$ cat src/rtl/mem_port_arbiter.sv
// mem_port_arbiter: arbitrates NUM_CH requesters onto a byte-wide synchronous memory port.
module mem_port_arbiter #(
    parameter int NUM_CH    = 2,
    parameter int PRIO_MODE = 0
) (
    input  logic                 clk_in,
    input  logic                 rst_in,
    input  logic                 rdy_in,
    input  logic [NUM_CH-1:0]    req_in,
    input  logic [NUM_CH-1:0]    wr_in,
    input  logic [NUM_CH*32-1:0] addr_in,
    input  logic [NUM_CH*2-1:0]  len_in,
    input  logic [NUM_CH*32-1:0] wdata_in,
    output logic [NUM_CH-1:0]    done_out,
    output logic [31:0]          rdata_out,
    output logic                 busy_out,
    input  logic [7:0]           mem_din,
    output logic [7:0]           mem_dout,
    output logic [31:0]          mem_a,
    output logic                 mem_wr
);
    typedef enum logic [1:0] {IDLE, READ, WRITE, DONE} state_t;
    state_t state, state_n;
    logic [3:0] req_x, wr_x;
    logic [3:0][1:0] len_x;
    logic [3:0][31:0] addr_x, wdata_x;
    logic [1:0] ptr, ptr_n, sel, len_q, len_n;
    logic [2:0] cnt, cnt_n, last, last_n;
    logic [31:0] addr_q, addr_n, wdata_q, wdata_n, rbuf, rbuf_n, rdata_n, mem_a_n;
    logic [7:0] mem_dout_n;
    logic [NUM_CH-1:0] done_q, done_n;
    logic mem_wr_q, mem_wr_n, busy_n, grant;

    // Channels padded to four so a 2-bit index is always in range.
    assign req_x   = 4'(req_in);
    assign wr_x    = 4'(wr_in);
    assign len_x   = 8'(len_in);
    assign addr_x  = 128'(addr_in);
    assign wdata_x = 128'(wdata_in);

    function automatic logic [1:0] cand(input int i, input logic [1:0] p);
        return (PRIO_MODE != 0) ? 2'(i) : 2'((int'(p) + 1 + i) % NUM_CH);
    endfunction

    function automatic logic [2:0] last_of(input logic [1:0] len);
        return len[1] ? 3'd3 : {2'b00, len[0]};
    endfunction

    // Scan from lowest to highest priority so the highest-priority requester wins.
    always_comb begin
        sel = 2'd0;
        for (int i = NUM_CH - 1; i >= 0; i--)
            if (req_x[cand(i, ptr)]) sel = cand(i, ptr);
    end

    assign grant  = (state == IDLE) && |req_in;
    assign last   = last_of(len_q);
    assign last_n = last_of(len_n);

    always_ff @(posedge clk_in or negedge rst_in) begin
        if (!rst_in)
            state <= IDLE;
        else if (rdy_in)
            state <= state_n;
    end

    always_comb begin
        state_n = state;
        case (state)
            IDLE:  state_n = grant ? (wr_x[sel] ? WRITE : READ) : IDLE;
            READ:  state_n = (cnt == last + 3'd1) ? DONE : READ;
            WRITE: state_n = (cnt == last) ? DONE : WRITE;
            DONE:  state_n = IDLE;
        endcase
    end

    // Read byte k arrives one cycle after its address, so capture lags the counter by one.
    always_comb begin
        ptr_n      = grant ? sel : ptr;
        addr_n     = grant ? addr_x[sel] : addr_q;
        len_n      = grant ? len_x[sel] : len_q;
        wdata_n    = grant ? wdata_x[sel] : wdata_q;
        cnt_n      = (state == READ || state == WRITE) ? cnt + 3'd1 : 3'd0;
        rbuf_n     = (state != READ) ? 32'd0 : (cnt == 3'd0) ? rbuf : rbuf | (32'(mem_din) << {cnt - 3'd1, 3'b000});
        rdata_n    = (state == READ && state_n == DONE) ? rbuf_n : rdata_out;
        mem_wr_n   = state_n == WRITE;
        mem_a_n    = (state_n == WRITE || (state_n == READ && cnt_n <= last_n)) ? addr_n + 32'(cnt_n) : 32'd0;
        mem_dout_n = (state_n == WRITE) ? 8'(wdata_n >> {cnt_n[1:0], 3'b000}) : 8'd0;
        busy_n     = state_n != IDLE;
        for (int i = 0; i < NUM_CH; i++)
            done_n[i] = (state_n == DONE) && (ptr_n == 2'(i));
    end

    always_ff @(posedge clk_in or negedge rst_in) begin
        if (!rst_in) begin
            ptr       <= 2'(NUM_CH - 1);
            addr_q    <= '0;
            len_q     <= '0;
            wdata_q   <= '0;
            cnt       <= '0;
            rbuf      <= '0;
            rdata_out <= '0;
            mem_wr_q  <= 1'b0;
            mem_a     <= '0;
            mem_dout  <= '0;
            busy_out  <= 1'b0;
            done_q    <= '0;
        end else if (rdy_in) begin
            ptr       <= ptr_n;
            addr_q    <= addr_n;
            len_q     <= len_n;
            wdata_q   <= wdata_n;
            cnt       <= cnt_n;
            rbuf      <= rbuf_n;
            rdata_out <= rdata_n;
            mem_wr_q  <= mem_wr_n;
            mem_a     <= mem_a_n;
            mem_dout  <= mem_dout_n;
            busy_out  <= busy_n;
            done_q    <= done_n;
        end
    end

    // A stall masks strobes without losing them; they reappear once rdy_in returns.
    assign mem_wr   = mem_wr_q & rdy_in;
    assign done_out = done_q & {NUM_CH{rdy_in}};
endmodule

$ cat config.mk
export PLATFORM = asap7
export DESIGN_NAME = mem_port_arbiter
export DESIGN_NICKNAME = d
export VERILOG_FILES = /design/src/rtl/mem_port_arbiter.sv
export SDC_FILE = /design/constraint.sdc
export NUM_CORES = 1
export LEC_CHECK = 0
export BUFFER_PORTS_ARGS = -buffer_cell BUFx4_ASAP7_75t_R
export CELL_PAD_IN_SITES_DETAIL_PLACEMENT = 0
export CELL_PAD_IN_SITES_GLOBAL_PLACEMENT = 1
export CORE_ASPECT_RATIO = 0.9
export CORE_MARGIN = 1
export CORE_UTILIZATION = 41
export CORNER = WC
export CTS_CLUSTER_SIZE = 28
export DETAILED_ROUTE_END_ITERATION = 7
export PLACE_DENSITY_LB_ADDON = 0.1
export REMOVE_ABC_BUFFERS = 1
export SYNTH_ARGS = -nofsm -noshare
export SYNTH_HDL_FRONTEND = slang
export SYNTH_SLANG_ARGS = --single-unit
$ cat constraint.sdc
# times in ps, capacitances in fF
create_clock -name clk_in -period 570 [get_ports clk_in]
set_input_delay 57 -clock clk_in [delete_from_list [all_inputs] [get_ports clk_in]]
set_output_delay 57 -clock clk_in [all_outputs]
set_load 5 [all_outputs]
$ cat asap7_excerpts/config.mk
# Some lines of asap7/config.mk
# The design's config.mk overrides what is set with ?=.
export DONT_USE_CELLS          = *x1p*_ASAP7* *xp*_ASAP7*
export DONT_USE_CELLS          += SDF* ICG*
export IO_PLACER_H             ?= M4
export IO_PLACER_V             ?= M5
export PLACE_DENSITY ?= 0.60
export MIN_ROUTING_LAYER       ?= M2
export MIN_CLK_ROUTING_LAYER   ?= M4
export MAX_ROUTING_LAYER       ?= M7
$ cat asap7_excerpts/tech.lef
# Some lines of asap7/lef/asap7_tech_1x_201209.lef
LAYER M1
  TYPE ROUTING ;
  DIRECTION VERTICAL ;
  PITCH 0.036 ;
  WIDTH 0.018 ;
END M1
LAYER M2
  TYPE ROUTING ;
  DIRECTION HORIZONTAL ;
  WIDTH 0.018 ;
  PITCH 0.045 0.036 ;
END M2
LAYER M3
  TYPE ROUTING ;
  DIRECTION VERTICAL ;
  PITCH 0.036 ;
  WIDTH 0.018 ;
END M3
LAYER M4
  TYPE ROUTING ;
  DIRECTION HORIZONTAL ;
  PITCH 0.048 ;
  WIDTH 0.024 ;
END M4
LAYER M5
  TYPE ROUTING ;
  DIRECTION VERTICAL ;
  PITCH 0.048 ;
  WIDTH 0.024 ;
END M5
LAYER M6
  TYPE ROUTING ;
  DIRECTION HORIZONTAL ;
  PITCH 0.064 ;
  WIDTH 0.032 ;
END M6
LAYER M7
  TYPE ROUTING ;
  DIRECTION VERTICAL ;
  PITCH 0.064 ;
  WIDTH 0.032 ;
  TYPE ROUTING ;
  DIRECTION VERTICAL ;
END M7
# Some lines of asap7/lef/asap7sc7p5t_28_R_1x_220121a.lef
SITE asap7sc7p5t
  CLASS CORE ;
  SIZE 0.054 BY 0.270 ;
END asap7sc7p5t
$ cat asap7_excerpts/setRC.tcl
# Some lines of asap7/setRC.tcl
# kohm/um and fF/um, for estimates until the routed wires are extracted.
set_layer_rc -layer M2 -resistance 4.62311E-02 -capacitance 1.84542E-01
set_layer_rc -layer M3 -resistance 3.63251E-02 -capacitance 1.53955E-01
set_layer_rc -layer M4 -resistance 2.03083E-02 -capacitance 1.89434E-01
set_layer_rc -layer M5 -resistance 1.93005E-02 -capacitance 1.71593E-01
set_layer_rc -layer M6 -resistance 1.18619E-02 -capacitance 1.76146E-01
set_layer_rc -layer M7 -resistance 1.25311E-02 -capacitance 1.47030E-01
set_wire_rc -signal -resistance 3.23151E-02 -capacitance 1.73323E-01
set_wire_rc -clock -resistance 5.13971E-02 -capacitance 1.44549E-01
$ cat asap7_excerpts/cells.lib
/* An excerpt, not the whole library; the values are those that the flow read. Cells: for some kinds
   of gate, the type with the most total area after synthesis of run 1. It also covers part of the
   worst setup path after layout of run 1. Some of that path's arcs have their delay table, with
   only the index points near the path's slews and loads. Where several tables fit an arc's edges,
   the slowest sets its delay; tables that set no delay on this path are left out. The other tables
   are samples, cut to their first index points. All files have the units and conditions of the
   first. Everything else is left out. */
/* asap7/lib/NLDM/asap7sc7p5t_AO_RVT_SS_nldm_211120.lib.gz */
library (asap7sc7p5t_AO_RVT_SS_nldm_211120) {
  delay_model : table_lookup;
  capacitive_load_unit (1,ff);
  leakage_power_unit : "1pW";
  time_unit : "1ps";
  voltage_unit : "1V";
  nom_temperature : 100;
  nom_voltage : 0.63;
  operating_conditions (PVT_0P63V_100C) {
    process : 1;
    temperature : 100;
    voltage : 0.63;
  }
  lu_table_template (delay_template_7x7_x1) {
    variable_1 : input_net_transition;
    variable_2 : total_output_net_capacitance;
  }
  power_lut_template (power_template_7x7_x1) {
    variable_1 : input_transition_time;
    variable_2 : total_output_net_capacitance;
  }
  cell (AO21x1_ASAP7_75t_R) {
    area : 0.08748;
    leakage_power () {
      value : 1595.57;
    }
    pin (Y) {
      direction : output;
      function : "(A1 * A2) + (B)";
      internal_power () {
        related_pin : "B";
        when : "(!A1 * !A2)";
        rise_power (power_template_7x7_x1) {
          index_1 ("5, 10, 20");
          index_2 ("0.72, 1.44");
          values ( \
            "0.0825674, 0.085276", \
            "0.0801757, 0.0829891", \
            "0.0757783, 0.0782676" \
          );
        }
      }
    }
    pin (A1) {
      direction : input;
      capacitance : 0.514506;
    }
    pin (A2) {
      direction : input;
      capacitance : 0.528252;
    }
    pin (B) {
      direction : input;
      capacitance : 0.529141;
    }
  }
  cell (AO221x2_ASAP7_75t_R) {
    area : 0.16038;
    pin (Y) {
      direction : output;
      function : "(A1 * A2) + (B1 * B2) + (C)";
      timing () {
        related_pin : "C";
        timing_sense : positive_unate;
        timing_type : combinational;
        when : "(A1 * !A2 * !B1 * !B2)";
        cell_rise (delay_template_7x7_x1) {
          index_1 ("10, 20, 40");
          index_2 ("1.44, 2.88, 5.76");
          values ( \
            "31.0497, 36.5629, 46.5278", \
            "34.5342, 40.0938, 49.9797", \
            "42.058, 47.607, 57.4805" \
          );
        }
      }
    }
    pin (A1) {
      direction : input;
      capacitance : 0.436488;
    }
    pin (A2) {
      direction : input;
      capacitance : 0.404571;
    }
    pin (B1) {
      direction : input;
      capacitance : 0.483565;
    }
    pin (B2) {
      direction : input;
      capacitance : 0.450588;
    }
    pin (C) {
      direction : input;
      capacitance : 0.447812;
    }
  }
}
/* asap7/lib/NLDM/asap7sc7p5t_INVBUF_RVT_SS_nldm_220122.lib.gz */
library (asap7sc7p5t_INVBUF_RVT_SS_nldm_211120) {
  lu_table_template (delay_template_7x7_x1) {
    variable_1 : input_net_transition;
    variable_2 : total_output_net_capacitance;
  }
  cell (BUFx12f_ASAP7_75t_R) {
    area : 0.26244;
    pin (Y) {
      direction : output;
      function : "A";
      timing () {
        related_pin : "A";
        timing_sense : positive_unate;
        timing_type : combinational;
        cell_fall (delay_template_7x7_x1) {
          index_1 ("20, 40");
          index_2 ("5.76, 11.52");
          values ( \
            "29.0593, 32.5401", \
            "35.9052, 39.4659" \
          );
        }
      }
    }
    pin (A) {
      direction : input;
      capacitance : 2.17579;
    }
  }
  cell (INVx2_ASAP7_75t_R) {
    area : 0.05832;
    pin (Y) {
      direction : output;
      function : "!A";
      timing () {
        related_pin : "A";
        timing_sense : negative_unate;
        timing_type : combinational;
        cell_fall (delay_template_7x7_x1) {
          index_1 ("40, 80");
          index_2 ("1.44, 2.88, 5.76");
          values ( \
            "17.0873, 22.8326, 31.5101", \
            "23.0666, 31.2309, 43.3065" \
          );
        }
      }
    }
    pin (A) {
      direction : input;
      capacitance : 1.10936;
    }
  }
}
/* asap7/lib/NLDM/asap7sc7p5t_OA_RVT_SS_nldm_211120.lib.gz */
library (asap7sc7p5t_OA_RVT_SS_nldm_211120) {
  cell (OA21x2_ASAP7_75t_R) {
    area : 0.10206;
    leakage_power () {
      value : 2495.68;
    }
    pin (Y) {
      direction : output;
      function : "(A1 * B) + (A2 * B)";
    }
    pin (A1) {
      direction : input;
      capacitance : 0.513005;
    }
    pin (A2) {
      direction : input;
      capacitance : 0.542924;
    }
    pin (B) {
      direction : input;
      capacitance : 0.531608;
    }
  }
}
/* asap7/lib/NLDM/asap7sc7p5t_SEQ_RVT_SS_nldm_220123.lib */
library (asap7sc7p5t_SEQ_RVT_SS_nldm_220123) {
  power_lut_template (passive_power_template_7x1) {
    variable_1 : input_transition_time;
  }
  cell (DFFASRHQNx1_ASAP7_75t_R) {
    area : 0.37908;
    leakage_power () {
      value : 4004.39;
    }
    pin (QN) {
      direction : output;
      function : "IQN";
    }
    pin (CLK) {
      direction : input;
      capacitance : 0.433982;
      internal_power () {
        when : "(!D * !RESETN * !SETN * !QN)";
        rise_power (passive_power_template_7x1) {
          index_1 ("5, 10");
          values ( \
            "0.212268, 0.210696" \
          );
        }
      }
    }
    pin (D) {
      direction : input;
      capacitance : 0.527811;
    }
    pin (RESETN) {
      direction : input;
      capacitance : 0.704025;
    }
    pin (SETN) {
      direction : input;
      capacitance : 1.02641;
    }
    ff (IQN,IQNN) {
      clear : "!SETN";
      clocked_on : "CLK";
      next_state : "!D";
      preset : "!RESETN";
    }
  }
}
/* asap7/lib/NLDM/asap7sc7p5t_SIMPLE_RVT_SS_nldm_211120.lib.gz */
library (asap7sc7p5t_SIMPLE_RVT_SS_nldm_211120) {
  lu_table_template (delay_template_7x7_x1) {
    variable_1 : input_net_transition;
    variable_2 : total_output_net_capacitance;
  }
  cell (AND4x1_ASAP7_75t_R) {
    area : 0.10206;
    pin (Y) {
      direction : output;
      function : "(A * B * C * D)";
      timing () {
        related_pin : "A";
        timing_sense : positive_unate;
        timing_type : combinational;
        cell_rise (delay_template_7x7_x1) {
          index_1 ("20, 40");
          index_2 ("0.72, 1.44, 2.88");
          values ( \
            "42.5681, 49.0651, 60.0527", \
            "48.3751, 54.798, 65.6762" \
          );
        }
      }
    }
    pin (A) {
      direction : input;
      capacitance : 0.553061;
    }
    pin (B) {
      direction : input;
      capacitance : 0.510941;
    }
    pin (C) {
      direction : input;
      capacitance : 0.507309;
    }
    pin (D) {
      direction : input;
      capacitance : 0.526481;
    }
  }
  cell (NAND2x1_ASAP7_75t_R) {
    area : 0.08748;
    leakage_power () {
      value : 1019.9;
    }
    pin (Y) {
      direction : output;
      function : "(!A) + (!B)";
      timing () {
        related_pin : "B";
        timing_sense : negative_unate;
        timing_type : combinational;
        cell_rise (delay_template_7x7_x1) {
          index_1 ("20, 40");
          index_2 ("0.72, 1.44");
          values ( \
            "17.548, 22.3197", \
            "23.1055, 29.3877" \
          );
        }
      }
    }
    pin (A) {
      direction : input;
      capacitance : 0.924899;
    }
    pin (B) {
      direction : input;
      capacitance : 0.924444;
    }
  }
  cell (OR3x2_ASAP7_75t_R) {
    area : 0.10206;
    pin (Y) {
      direction : output;
      function : "(A) + (B) + (C)";
      timing () {
        related_pin : "C";
        timing_sense : positive_unate;
        timing_type : combinational;
        cell_fall (delay_template_7x7_x1) {
          index_1 ("10, 20");
          index_2 ("2.88, 5.76");
          values ( \
            "61.8733, 71.9907", \
            "63.8102, 73.986" \
          );
        }
      }
    }
    pin (A) {
      direction : input;
      capacitance : 0.54974;
    }
    pin (B) {
      direction : input;
      capacitance : 0.50876;
    }
    pin (C) {
      direction : input;
      capacitance : 0.538296;
    }
  }
}
# Word level (Yosys, flattened, before mapping)
# Cells that the tools add are included.
[word_totals] in_bits=147 output_inout_bits=76 register_bits=181 wordCells=83
[op_classes] n_mux=30 shift=2 add_sub_neg=6 n_bitwise=5 eq_ne=10 magnitude_cmp=4 n_reduce_logical=13
[op_table] operator="32-bit 2-to-1 mux" n=7
[op_table] operator="32-bit binary-select mux with 2-bit select" n=2
[op_table] operator="32-bit by 2-bit adder with 32-bit output, second input constant" n=1
[op_table] operator="32-bit by 3-bit adder with 32-bit output" n=1
[op_table] operator="32-bit OR" n=1
[op_table] operator="8-bit by 6-bit << shifter with 32-bit output" n=1
[op_table] operator="32-bit by 5-bit >> shifter with 8-bit output" n=1
[op_table] operator="2-bit 2-to-1 mux" n=10
[op_table] operator="2-bit by 3-bit < comparator with 1-bit output, second input constant" n=3
[op_table] operator="2-bit == test, second input constant" n=4
[op_table] operator="8-bit 2-to-1 mux" n=1
[op_table] operator="2-bit one-hot mux with 4 select lines" n=1
[op_table] operator="2-bit by 1-bit adder with 3-bit output, second input constant" n=2
[op_table] operator="1-bit binary-select mux with 2-bit select" n=3
[op_table] operator="2-bit by 1-bit == test with 1-bit output, second input constant" n=3
[op_table] operator="1-bit logical AND" n=5
[op_table] operator="2-bit binary-select mux with 2-bit select" n=1
[op_table] operator="2-bit logical NOT" n=2
[op_table] operator="1-bit 2-to-1 mux" n=4
[op_table] operator="3-bit by 1-bit adder with 3-bit output, second input constant" n=1
[op_table] operator="3-bit by 2-bit == test with 1-bit output" n=1
[op_table] operator="3-bit == test" n=1
[op_table] operator="3-bit by 2-bit less-or-equal comparator with 1-bit output" n=1
[op_table] operator="3-bit logical NOT" n=1
[op_table] operator="other kinds (10)" n=12

# Logic depth before layout (Yosys ltp)
# Gate-level depths: netlist of run 1.
[logic_depth] ltp_word=16 depth_mapped=12 mapped_depth_nobuf=9

# Least setup slack after synthesis of run 1
# OpenSTA, ideal clock, no wires.
[synth_timing] path_kind="flip-flop to flip-flop" start="reg state[0]" end="reg mem_a[19]" path_stages_with_launch=11 arrival_time_ps=579.4 setup_ps=39.5 required_time_ps=530.5 path_slack_ps=-48.9 path_cell_list="DFFASRHQNx1 -> INVx2 -> OR3x2 -> BUFx3 -> NAND2x1 -> AND4x1 -> AND4x1 -> BUFx3 -> AND5x1 -> XNOR2x2 -> OAI22x1"
[synth_via] elab_chain_cells=8
[synth_rtl] element="start, declared" line="23" rtl="state_t state, state_n;"
[synth_rtl] element="start signal, assigned" line="64" rtl="state <= state_n;"
[synth_rtl] element="parallel branches: the longest is 7 deep, another holds 32-bit by 3-bit adder with 32-bit output"
[synth_rtl] element="32-bit 2-to-1 mux (*)" line="87" rtl="mem_a_n = (state_n == WRITE || (state_n == READ && cnt_n <= last_n)) ? addr_n + 32'(cnt_n) : 32'd0;"
[synth_rtl] element="end signal, assigned" line="117" rtl="mem_a <= mem_a_n;"
[synth_rtl] element="end, declared" line="19" rtl="output logic [31:0] mem_a,"
# Every way passes the cells marked *.
# A chain may end at the register's enable or synchronous reset.

# Final worst setup path of run 1
[layout_timing] start="reg state[0]" end="reg mem_a[28]"
# The elaborated chain is that of the path after synthesis.

# Cells and area after synthesis of run 1, for the excerpt's cell types
[synth_cells_by_type] lib_cell="DFFASRHQNx1" n=181 total_area_um2=68.613
[synth_cells_by_type] lib_cell="AO21x1" n=180 total_area_um2=15.746
[synth_cells_by_type] lib_cell="OA21x2" n=113 total_area_um2=11.533
[synth_cells_by_type] lib_cell="NAND2x1" n=117 total_area_um2=10.235
[synth_cells_by_type] lib_cell="AND4x1" n=54 total_area_um2=5.511
[synth_cells_by_type] lib_cell="AO221x2" n=2 total_area_um2=0.321
[synth_cells_by_type] lib_cell="INVx2" n=4 total_area_um2=0.233
[synth_cells_by_type] lib_cell="OR3x2" n=1 total_area_um2=0.102
[synth_cells_by_type] lib_cell="other types (37)" n=583 total_area_um2=53.625
[synth_cells_by_type] lib_cell="total" n=1235 total_area_um2=165.920

# Slew, load and delay along the final worst setup path of run 1
# With extracted wires. A load is pins plus wire; the timer also models wire resistance, so a delay can differ from the table's value at that load.
[layout_launch] path_kind="flip-flop to flip-flop" launch_clk_at_ps=129.5
[layout_arcs] lib_cell="DFFASRHQNx1" pins="CLK to QN" edges="rise to rise" wire_delay_in_ps=0.0 input_transition_ps=27.0 fanout=3 output_load_fF=2.57 cell_delay_ps=102.0 t_out_ps=231.5
[layout_arcs] lib_cell="INVx2" pins="A to Y" edges="rise to fall" wire_delay_in_ps=0.3 input_transition_ps=58.4 fanout=2 output_load_fF=1.33 cell_delay_ps=19.3 t_out_ps=251.0
[layout_arcs] lib_cell="OR3x2" pins="C to Y" edges="fall to fall" wire_delay_in_ps=0.1 input_transition_ps=19.9 fanout=3 output_load_fF=4.38 cell_delay_ps=68.9 t_out_ps=320.1
[layout_arcs] lib_cell="BUFx6f" pins="A to Y" edges="fall to fall" wire_delay_in_ps=0.2 input_transition_ps=39.7 fanout=5 output_load_fF=9.97 cell_delay_ps=41.9 t_out_ps=362.2
[layout_arcs] lib_cell="BUFx12f" pins="A to Y" edges="fall to fall" wire_delay_in_ps=2.9 input_transition_ps=28.0 fanout=8 output_load_fF=10.24 cell_delay_ps=33.7 t_out_ps=398.7
[layout_arcs] lib_cell="NAND2x1" pins="B to Y" edges="fall to rise" wire_delay_in_ps=2.6 input_transition_ps=20.1 fanout=2 output_load_fF=1.15 cell_delay_ps=20.4 t_out_ps=421.7
[layout_arcs] lib_cell="AND4x2" pins="B to Y" edges="rise to rise" wire_delay_in_ps=0.1 input_transition_ps=35.6 fanout=4 output_load_fF=3.61 cell_delay_ps=67.4 t_out_ps=489.2
[layout_arcs] lib_cell="AND4x2" pins="A to Y" edges="rise to rise" wire_delay_in_ps=0.9 input_transition_ps=42.7 fanout=4 output_load_fF=3.31 cell_delay_ps=67.1 t_out_ps=557.2
[layout_arcs] lib_cell="AND4x1" pins="A to Y" edges="rise to rise" wire_delay_in_ps=0.3 input_transition_ps=40.0 fanout=2 output_load_fF=1.36 cell_delay_ps=54.0 t_out_ps=611.5
[layout_arcs] lib_cell="AND5x1" pins="D to Y" edges="rise to rise" wire_delay_in_ps=0.1 input_transition_ps=31.8 fanout=1 output_load_fF=0.61 cell_delay_ps=62.7 t_out_ps=674.2
[layout_arcs] lib_cell="AO221x2" pins="C to Y" edges="rise to rise" wire_delay_in_ps=0.1 input_transition_ps=23.7 fanout=1 output_load_fF=0.57 cell_delay_ps=32.6 t_out_ps=706.9
[layout_capture] arrival_time_ps=706.9 required_time_ps=667.9 path_slack_ps=-39.0

==> impl_metrics.csv, run 1 <==
group,metric,value,unit
route,drtIter0Drc,312,
setup_path,cp-end-kind,"register",
sta,clock.fmax,1.64,GHz
global_routing,grt_pass1_vias,12600,
clock_tree,ctsRootBufferMaster,"BUFx4",
clock_tree,clk_pin_slew,27,ps
floorplan,dieArea,489,µm²
setup_path,cp.arrival,707,ps
clock_tree,cts_buffer_depth,2,
global_routing,grt_pass1_wl,6590,µm
synth,synthCells,1235,
route,dr.pass1.iters,4,
global_routing,overflow,0,
pwr,vdd_drop_max,4.11,mV
placement,place.port_buffers,222,
pwr,p_leak,2.50,µW
sta,final-setup-viol-count,29,
placement,routabilityCongestion,0.573,
outcome,violations,"negative setup slack",
floorplan,die_h,21.1,µm
sta,finalMaxSlewViolations,0,
clock_tree,cts_tree,"done",
setup_path,critical_path_required,668,ps
final_layout,area_growth,32.6,%
sta,hold_ws,10.2,ps
clock_tree,cts_sinks,181,
synth,synth_cell_types,45,
clock_tree,clk_latency,131,ps
route,drc,0,
floorplan,die_w,23.2,µm
synth,synth_largest_area_cell,"DFFASRHQNx1",
placement,dp_hpwl,3070,µm
synth,ys_warn_count,1,
outcome,status,"complete, but fails checks",
synth,syn_area_per_cell,0.134,µm²
pwr,power_density,8080,mW/mm²
setup_path,cp-endpoint,"mem_a[28]",
clock_tree,htree_levels,4,
synth,synth_top_area_share,41.4,%
setup_path,crit_type,"register to register",
sta,hold_viol_final,0,
floorplan,io_pins,223,
sta,worst_pin_slew,262,ps
sta,grt_setup_unrepaired,"yes",
floorplan,rows,70,
synth,ys_ff_latch,181,
setup_path,cp-start-kind,"register",
sta,setup_tns,-770,ps
job,cap_violations,0,
floorplan,initial_utilization,41.5,%
route,via_per_inst,6.99,
route,ant_nets,0,
sta,setup_ws,-39.0,ps
synth,yosysSeqAreaShare,41.4,%
setup_path,worst-r2r-cell-count,10,
global_routing,grt_max_degree,69,
final_layout,fillerInstances,2285,
synth,synthTopCellsByArea,"DFFASRHQNx1 (41%), AO21x1 (9.5%), OA21x2 (7.0%)",
final_layout,n_antenna_cell,0,
route,totalWireLength,4300,µm
sta,slew_headroom,18.0,%
global_routing,grtUsageTotal,10.6,%
clock_tree,cts_buffers,17,
route,routedWlPerCell,2.22,µm
setup_path,crit_start,"state[0]",
sta,period_needed,609,ps
final_layout,drive_gt1_share,45.6,%
setup_path,worstReg2RegEnd,"mem_a[28]",
setup_path,ff2ff_setup_slack,-39,ps
setup_path,crit_fanout,8,
worst_hold_path,hp-class,"primary input to register",
route,route.vias.total,13600,
sta,finalCritPeriodShare,107,%
synth,netlist_area,166,µm²
floorplan,coreArea,400,µm²
sta,fin_skew,9.28,ps
setup_path,rr_startpoint,"state[0]",
final_layout,fin_nets,1933,
-- cell usage after synthesis, drive strengths merged --
cell type	n
OA21	113
FA	1
AO32	13
DFFASRHQN	181
AND3	28
NOR3	5
XOR2	13
AO221	18
AO21	180
INV	135
NOR2	16
AND2	94
AOI211	6
NAND3	3
OAI22	4
OA211	41
OA221	1
AND5	14
OR4	2
OR2	12
NAND2	117
OR3	12
AOI22	1
BUF	105
MAJ	1
AO33	1
AOI21	4
TIEHI	1
AND4	58
OAI21	6
XNOR2	12
AO22	33
AO211	4
-- what timing repair did --
action,CTS,global route
setup buffers,19,7
hold buffers,41,25
cloned,5,0
pin swaps,44,40
endpoints found under the hold margin,132,25
setup endpoints to repair,30,49
-- where the power goes --
| group | internal [µW] | switching (µW) | total [µW] |
|---|---|---|---|
| sequential | 402 | 60.3 | 463 |
| clock | 113 | 119 | 232 |
| combinational | 564 | 518 | 1080 |
| total | 1080 | 697 | 1780 |
-- how the worst min path moves through the flow --
stage / start / to / slack, ps / cells past startpoint
CTS: addr_in[24] / addr_q[24] / 0.2 / 3
floorplan: rst_in / ptr[0] / 14 / 0
global placement: ptr[1] / ptr[1] / 80 / 1
detailed placement: ptr[1] / ptr[1] / 80 / 1
global route: addr_in[7] / addr_q[7] / 0.1 / 3
finish: wdata_in[18] / wdata_q[18] / 10 / 3
-- cell usage in the layout (no fill, tap or decap), types with 5 or more instances in the layout --
master	n
BUFx10	16
AO21x1	179
BUFx2	162
OA211x2	41
AND5x1	8
OR2x2	12
TIEHIx1	181
AO32x1	13
AOI211x1	6
OA21x2	113
DFFASRHQNx1	181
AO22x2	10
BUFx6f	26
AND4x2	7
AO22x1	23
NAND2x2	5
AND3x1	25
OAI21x1	6
AO221x1	16
XNOR2x2	12
AND5x2	6
AND2x2	92
NOR2x1	15
AND4x1	51
INVx1	130
BUFx4	223
BUFx5	7
XOR2x2	10
NAND2x1	112
OR3x1	11
BUFx3	31
NOR3x1	5
-- layout make-up --
| type | instances | area, µm² | share of cell area, % |
|---|---|---|---|
| tie cells | 181 | 7.92 | 3.60 |
| multi-input cells | 815 | 85.2 | 38.7 |
| clock inverters | 13 | 1.43 | 0.649 |
| repair buffers | 454 | 43.2 | 19.6 |
| clock buffers | 19 | 3.62 | 1.64 |
| inverters | 135 | 5.99 | 2.72 |
| flip-flops and latches | 181 | 68.6 | 31.2 |
| well taps | 140 | 4.08 | 1.85 |
-- metrics by stage --
stage / cells / total power, µW / utilization, % / area, µm² / worst slack (ps)
after floorplan: 1310 / 1190 / - / 166 / -547
after global placement: 1810 / 1460 / 51.0 / 204 / -52.8
after detailed placement: 1810 / 1470 / 51.0 / 204 / -62.0
after CTS: 1906 / 1760 / 54.2 / 217 / -32.7
after global routing: 1938 / 1840 / 55.0 / 220 / -49.9
final: 1938 / 1780 / 55.0 / 220 / -39.0
-- state kept, by name, summed over array words and instances (netlist names), 3 cells and up --
| signal | count |
|---|---|
| addr_q | 32 |
| mem_dout | 8 |
| cnt | 3 |
| rdata_out | 32 |
| mem_a | 32 |
| rbuf | 32 |
| wdata_q | 32 |
-- per-layer routing --
| layer | up-vias | wire length, µm | global-route usage [%] |
|---|---|---|---|
| M7 | - | 0 | 0 |
| M6 | 0 | 0 | 0 |
| M5 | 0 | 136 | 2.29 |
| M4 | 158 | 394 | 3.33 |
| M3 | 698 | 2060 | 21.1 |
| M2 | 7511 | 1700 | 25.4 |
| M1 | 5183 | - | - |
-- critical path: stages, from the launching register on --
cell         delay [ps]
DFFASRHQNx1         102
INVx2                19
OR3x2                69
BUFx6f               42
BUFx12f              34
NAND2x1              20
AND4x2               67
AND4x2               67
AND4x1               54
AND5x1               63
AO221x2              33
-- cell families (layout without fill, tap and decap cells) --
family	Yosys count	in the layout	share of synthesized area, %
simple gates	361	362	20.4
fa+ha+maj	2	3	0.202
compound gates	425	425	27.1
other cells	1	181	0.0264
buf+inv	240	621	8.48
flops	181	181	41.4
xor+xnor	25	25	2.44
Power figures use the tool's default switching activity.
==> inputs of run 2 (changes only) <==
- BUFFER_PORTS_ARGS: -buffer_cell BUFx4_ASAP7_75t_R -> -buffer_cell BUFx2_ASAP7_75t_R
- CAP_MARGIN: not set -> 20
- PLACE_DENSITY: not set -> 0.87
- PLACE_DENSITY_LB_ADDON: 0.1 -> not set
==> impl_metrics.csv, run 2 (same netlist as run 1, synthesis figures left out) <==
group,metric,value,unit
clock_tree,clk_pin_slew,28,ps
setup_path,critical_path_required,667,ps
pwr,pwr-share-comb,59.2,%
pwr,p_seq_share,26.7,%
final_layout,drive_gt1_share,44.7,%
floorplan,dieArea,489,µm²
pwr,clockPowerShare,14.1,%
clock_tree,cts_sinks,181,
floorplan,io_pins,223,
setup_path,crit_type,"register to register",
floorplan,die_h,21.1,µm
worst_hold_path,hp-class,"primary input to asynchronous set/reset pin",
floorplan,coreArea,400,µm²
global_routing,grt_pass1_vias,12400,
placement,place.port_buffers,222,
final_layout,mostFrequentLayoutCells,"BUFx2 (390), DFFASRHQNx1 (181), TIEHIx1 (181)",
setup_path,crit_fanout,7,
floorplan,initial_utilization,41.5,%
sta,finalMaxSlewViolations,0,
setup_path,cp-end-kind,"register",
final_layout,fin_nets,1928,
sta,worst_pin_slew,254,ps
setup_path,crit_path_cell_trace,"INVx2 > OR3x2 > BUFx6f > NAND2x1 > AND4x1 > AND4x1 > BUFx6f > AND5x2 > AND5x1 > OR4x1",
pwr,power_density,8210,mW/mm²
pwr,power.switching,694,µW
placement,dp.cells,1803,
clock_tree,clk_latency,130,ps
route,totalWireLength,4210,µm
setup_path,crit_slowest_cell,"DFFASRHQNx1",
final_layout,final_common_cell,"BUFx2",
setup_path,critPathTopFamily,"simple AND/OR/NAND/NOR gates",
setup_path,crit_buf_inv,3,
placement,dp_hpwl,3040,µm
sta,final-setup-viol-count,29,
sta,setup_ws,-52.0,ps
clock_tree,cts_buffers,17,
sta,slew_headroom,20.7,%
sta,hold_ws,6.91,ps
final_layout,n_antenna_cell,0,
sta,fin_skew,9.01,ps
route,drc,0,
global_routing,overflow,0,
global_routing,grt_max_degree,94,
global_routing,grt_pass1_wl,6350,µm
sta,grt_setup_unrepaired,"yes",
clock_tree,cts_tree,"done",
pwr,p_leak,2.24,µW
placement,dp_slack,-36.0,ps
outcome,status,"complete, but fails checks",
sta,clock.fmax,1.61,GHz
placement,routabilityCongestion,0.576,
final_layout,fin_util,52.9,%
setup_path,cp_slowest_stage_delay,111,ps
final_layout,fillerInstances,2051,
route,drtIter0Drc,346,
global_routing,grtUsageTotal,10.2,%
final_layout,area_growth,27.5,%
clock_tree,ctsRootBufferMaster,"BUFx4",
outcome,violations,"negative setup slack",
setup_path,cp.arrival,719,ps
pwr,p_sw_share,40.0,%
route,routedWlPerCell,2.18,µm
route,dr.pass1.iters,4,
final_layout,final_cells,1933,
pwr,p_int,1040,µW
final_layout,multi_input_area,83.8,µm²
pwr,vdd_drop_max,2.89,mV
clock_tree,cts_buffer_depth,2,
route,ant_nets,0,
job,cap_violations,0,
sta,period_needed,622,ps
route,route.vias.total,13800,
setup_path,cp-start-kind,"register",
sta,hold_viol_final,0,
clock_tree,htree_levels,4,
route,via_per_inst,7.14,
pwr,p_total,1740,µW
final_layout,final-seq-area,68.6,µm²
floorplan,rows,70,
sta,finalCritPeriodShare,109,%
floorplan,die_w,23.2,µm
==> run 2: cell types whose count changed in the layout (fill, tap and decap cells not counted), sizes merged <==
cell / delta
BUF: -6
CKINVDC: +1
==> run 2: area by class of cell <==
class                           instances  share of cell area [%]
Clock inverter                         14                   0.958
Tie cell                              181                    3.74
Sequential cell                       181                    32.4
Timing Repair Buffer                  449                    16.8
Multi-Input combinational cell        815                    39.6
Tap cell                              140                    1.93
Inverter                              135                    2.83
Clock buffer                           18                    1.69
==> run 2: repair_timing <==
item	4_1_cts	5_1_grt
pin swaps	5	22
hold buffers	75	2
setup endpoints to repair	32	32
gates cloned	1	3
hold endpoints to repair	132	2
setup buffers	7	10
==> run 2: tightest hold or removal path, cell delays in order <==
cell and delay, ps:
BUFx2 19, BUFx2 23, BUFx8 36, BUFx6f 43
==> run 2: power groups by stage <==
stage                     clock (µW)  sequential (µW)  combinational [µW]
after detailed placement           0              469                 975
final                            244              464                1030
after global placement             0              469                 965
after CTS                        247              463                 999
after floorplan                    0              469                 723
after global routing             255              468                1070
==> run 2: metal layers <==
layer,global-route usage (%),vias to the layer above,routed length [µm]
M1,-,5173,-
M2,23.8,7582,1550
M3,20.5,888,2040
M7,0,-,0
M6,0,0,8
M4,3.10,148,481
M5,2.37,2,130
==> run 2: worst paths after layout <==
check	from	endpoint	slack (ps)	cells after the start
min in group clk_in	mem_din[7]	rbuf[31]	9	4
max in group asynchronous	rst_in	mem_a[21]	441	4
max	state[0]	mem_a[26]	-52	10
max reg2reg	state[0]	mem_a[26]	-52	10
min	rst_in	addr_q[28]	7	4
min reg2reg	ptr[1]	ptr[1]	80	1
==> run 2: through the flow <==
step | instance area, µm² | setup TNS [ps]
3_5_place_dp | 197 | -772
2_1_floorplan | 166 | -53682
5_1_grt | 211 | -1290
3_3_place_gp | 197 | -496
4_1_cts | 210 | -486
6_report | 211 | -1014
==> inputs of run 3 (changes only) <==
- ABC_AREA: not set -> 1
==> impl_metrics.csv, run 3 <==
group,metric,value,unit
final_layout,n_antenna_cell,0,
floorplan,coreArea,412,µm²
pwr,p_int,1090,µW
sta,finalMaxSlewViolations,0,
setup_path,worstReg2RegEnd,"mem_a[30]",
synth,netlist_area,171,µm²
final_layout,fillerInstances,2140,
outcome,status,"complete, but fails checks",
synth,synth_largest_area_cell,"DFFASRHQNx1",
pwr,clockPowerShare,17.1,%
route,m2_length,1560,µm
setup_path,cp_slowest_stage_delay,104,ps
setup_path,crit_buf_inv,3,
pwr,p_seq_share,24.6,%
synth,synth.most_common_cell,"DFFASRHQNx1",
floorplan,die_h,21.4,µm
sta,period_needed,585,ps
global_routing,grtUsageTotal,10.1,%
synth,yosysSeqAreaShare,40.0,%
final_layout,area_growth,29.4,%
route,totalWireLength,4180,µm
clock_tree,cts_tree,"done",
sta,grt_setup_unrepaired,"yes",
clock_tree,clk_latency,117,ps
synth,syn_area_per_cell,0.132,µm²
synth,synth_top_area_share,40.0,%
setup_path,rr_startpoint,"state[0]",
sta,finalCritPeriodShare,103,%
pwr,pwr-share-comb,58.3,%
pwr,p_leak,2.34,µW
synth,ys_top_cells_by_count,"DFFASRHQNx1 (181), INVx1 (160), AO21x1 (157)",
placement,dp.cells,1923,
route,route.vias.total,13700,
route,m3_length,2000,µm
placement,dp_hpwl,3140,µm
global_routing,grt_pass1_vias,12800,
synth,ys_ff_latch,181,
setup_path,crit_path_cell_trace,"BUFx3 > OAI21x1 > NOR2x2 > BUFx6f > BUFx12f > OAI21x1 > OAI21x1 > NAND2x1 > NOR2x1 > NAND2x1 > OR2x2 > NOR3x1 > AND2x2 > OAI21x1",
setup_path,crit_fanout,7,
placement,dp_slack,-25.2,ps
synth,synthCells,1295,
setup_path,critPathTopFamily,"simple AND/OR/NAND/NOR gates",
floorplan,rows,71,
pwr,vdd_drop_max,3.44,mV
setup_path,cp-start-kind,"register",
sta,final-setup-viol-count,18,
clock_tree,ctsRootBufferMaster,"BUFx8",
route,drc,0,
setup_path,cp_num_cells,14,
final_layout,drive_gt1_share,35.3,%
placement,place.port_buffers,222,
clock_tree,cts_buffers,17,
floorplan,io_pins,223,
clock_tree,cts_sinks,181,
placement,dpl_cell_area,207,µm²
pwr,p_sw_share,41.7,%
setup_path,crit_path_frequent_cell,"OAI21x1",
pwr,power.switching,783,µW
setup_path,crit_start,"state[0]",
sta,fin_skew,9.79,ps
synth,synth_cell_types,40,
global_routing,grt_max_degree,70,
setup_path,ff2ff_setup_slack,-15,ps
sta,hold_viol_final,0,
setup_path,cp-endpoint,"mem_a[30]",
synth,synthFlopType,"DFFASRHQNx1",
final_layout,mostFrequentLayoutCells,"BUFx2 (380), DFFASRHQNx1 (181), TIEHIx1 (181)",
route,drtIter0Drc,283,
clock_tree,cts_buffer_depth,2,
outcome,violations,"negative setup slack",
sta,worst_pin_slew,257,ps
route,dr.pass1.iters,4,
synth,ys_warn_count,1,
clock_tree,clk_pin_slew,20,ps
route,via_per_inst,6.78,
sta,setup_ws,-14.7,ps
final_layout,fin_nets,2015,
worst_hold_path,hp-class,"primary input to asynchronous set/reset pin",
final_layout,finalInstanceArea,222,µm²
pwr,power_density,8450,mW/mm²
setup_path,cp-end-kind,"register",
final_layout,final_cells,2021,
floorplan,die_w,23.6,µm
setup_path,critical_path_required,651,ps
setup_path,worst-r2r-cell-count,14,
route,ant_nets,0,
setup_path,crit_type,"register to register",
setup_path,cp.arrival,666,ps
synth,synthTopCellsByArea,"DFFASRHQNx1 (40%), AO21x1 (8.0%), NOR2x1 (7.9%)",
clock_tree,htree_levels,4,
placement,routabilityCongestion,0.558,
floorplan,dieArea,504,µm²
route,dr_wl_m4,503,µm
sta,clock.fmax,1.71,GHz
global_routing,grt_pass1_wl,6540,µm
final_layout,final_common_cell,"BUFx2",
setup_path,crit_slowest_cell,"DFFASRHQNx1",
route,routedWlPerCell,2.07,µm
floorplan,initial_utilization,41.6,%
synth,async_reset_ff_share,100,%
job,cap_violations,0,
sta,slew_headroom,19.6,%
global_routing,overflow,0,
## run 3: cell count changes after synthesis, sizes merged, moves of 41 or more
cell	previous run	this run
AND2	94	47
NOR2	16	159
AOI21	4	45
AND4	58	1
OA21	113	72
OAI21	6	114
## run 3: area by class of cell
class | count | area (µm²) | area share (%)
clock buffer | 27 | 6.87 | 3.09
timing repair buffer | 450 | 36.3 | 16.4
tap | 142 | 4.14 | 1.87
clock inverter | 4 | 0.569 | 0.256
sequential | 181 | 68.6 | 30.9
multi-input combinational | 868 | 89.8 | 40.5
inverter | 168 | 7.64 | 3.44
tie | 181 | 7.92 | 3.57
## run 3: power groups by stage
stage                     combinational, µW  sequential (µW)  clock (µW)
after floorplan                         770              464           0
after global placement                 1030              463           0
after detailed placement               1040              465           0
after CTS                              1080              461         323
after global routing                   1140              467         333
final                                  1090              462         320
## run 3: what timing repair did
item,CTS,global route
hold endpoints to repair,106,5
endpoints found under the setup margin,34,36
pin swaps,49,42
setup buffers,18,12
hold buffers,33,6
cloned,0,0
## run 3: worst min-delay path, delay by kind of cell
family | cells | cell delay [ps]
buf+inv | 4 | 101
## run 3: worst min path at each step
stage                       startpoint           to  slack, ps  cells after the start
after floorplan                 rst_in       ptr[0]         14                      0
after global placement      wdata_q[4]   wdata_q[4]         82                      1
after detailed placement    wdata_q[4]   wdata_q[4]         83                      1
after CTS                  wdata_in[4]   wdata_q[4]        0.7                      4
after global routing      wdata_in[63]  wdata_q[31]        0.1                      4
final                           rst_in       ptr[0]          4                      4
## run 3: cell families after synthesis
| group | after synthesis | synth area share [%] |
|---|---|---|
| compound gates | 450 | 28.1 |
| xor+xnor | 12 | 1.13 |
| fa+ha+maj | 1 | 0.119 |
| buf+inv | 245 | 8.23 |
| flops | 181 | 40.0 |
| other cells | 1 | 0.0255 |
| simple gates | 405 | 22.4 |
## run 3: per-stage QoR
step	power [µW]	utilization (%)	hold slack, ps	TNS (ps)
global route	1940	53.9	0.107	-703
floorplan	1230	-	14.2	-50860
global placement	1490	50.2	82.2	-271
detailed placement	1500	50.2	83.3	-509
finish	1880	53.9	4.22	-138
CTS	1860	53.3	0.704	-148
## run 3: metal layers
metal | up-vias | part of all wire [%] | GRT usage (%)
M5 | 0 | 2.9 | 2.20
M3 | 870 | 48 | 19.7
M2 | 7529 | 37 | 23.8
M1 | 5170 | - | -
M4 | 140 | 12 | 3.92
M6 | 0 | 0 | 0
M7 | - | 0 | 0
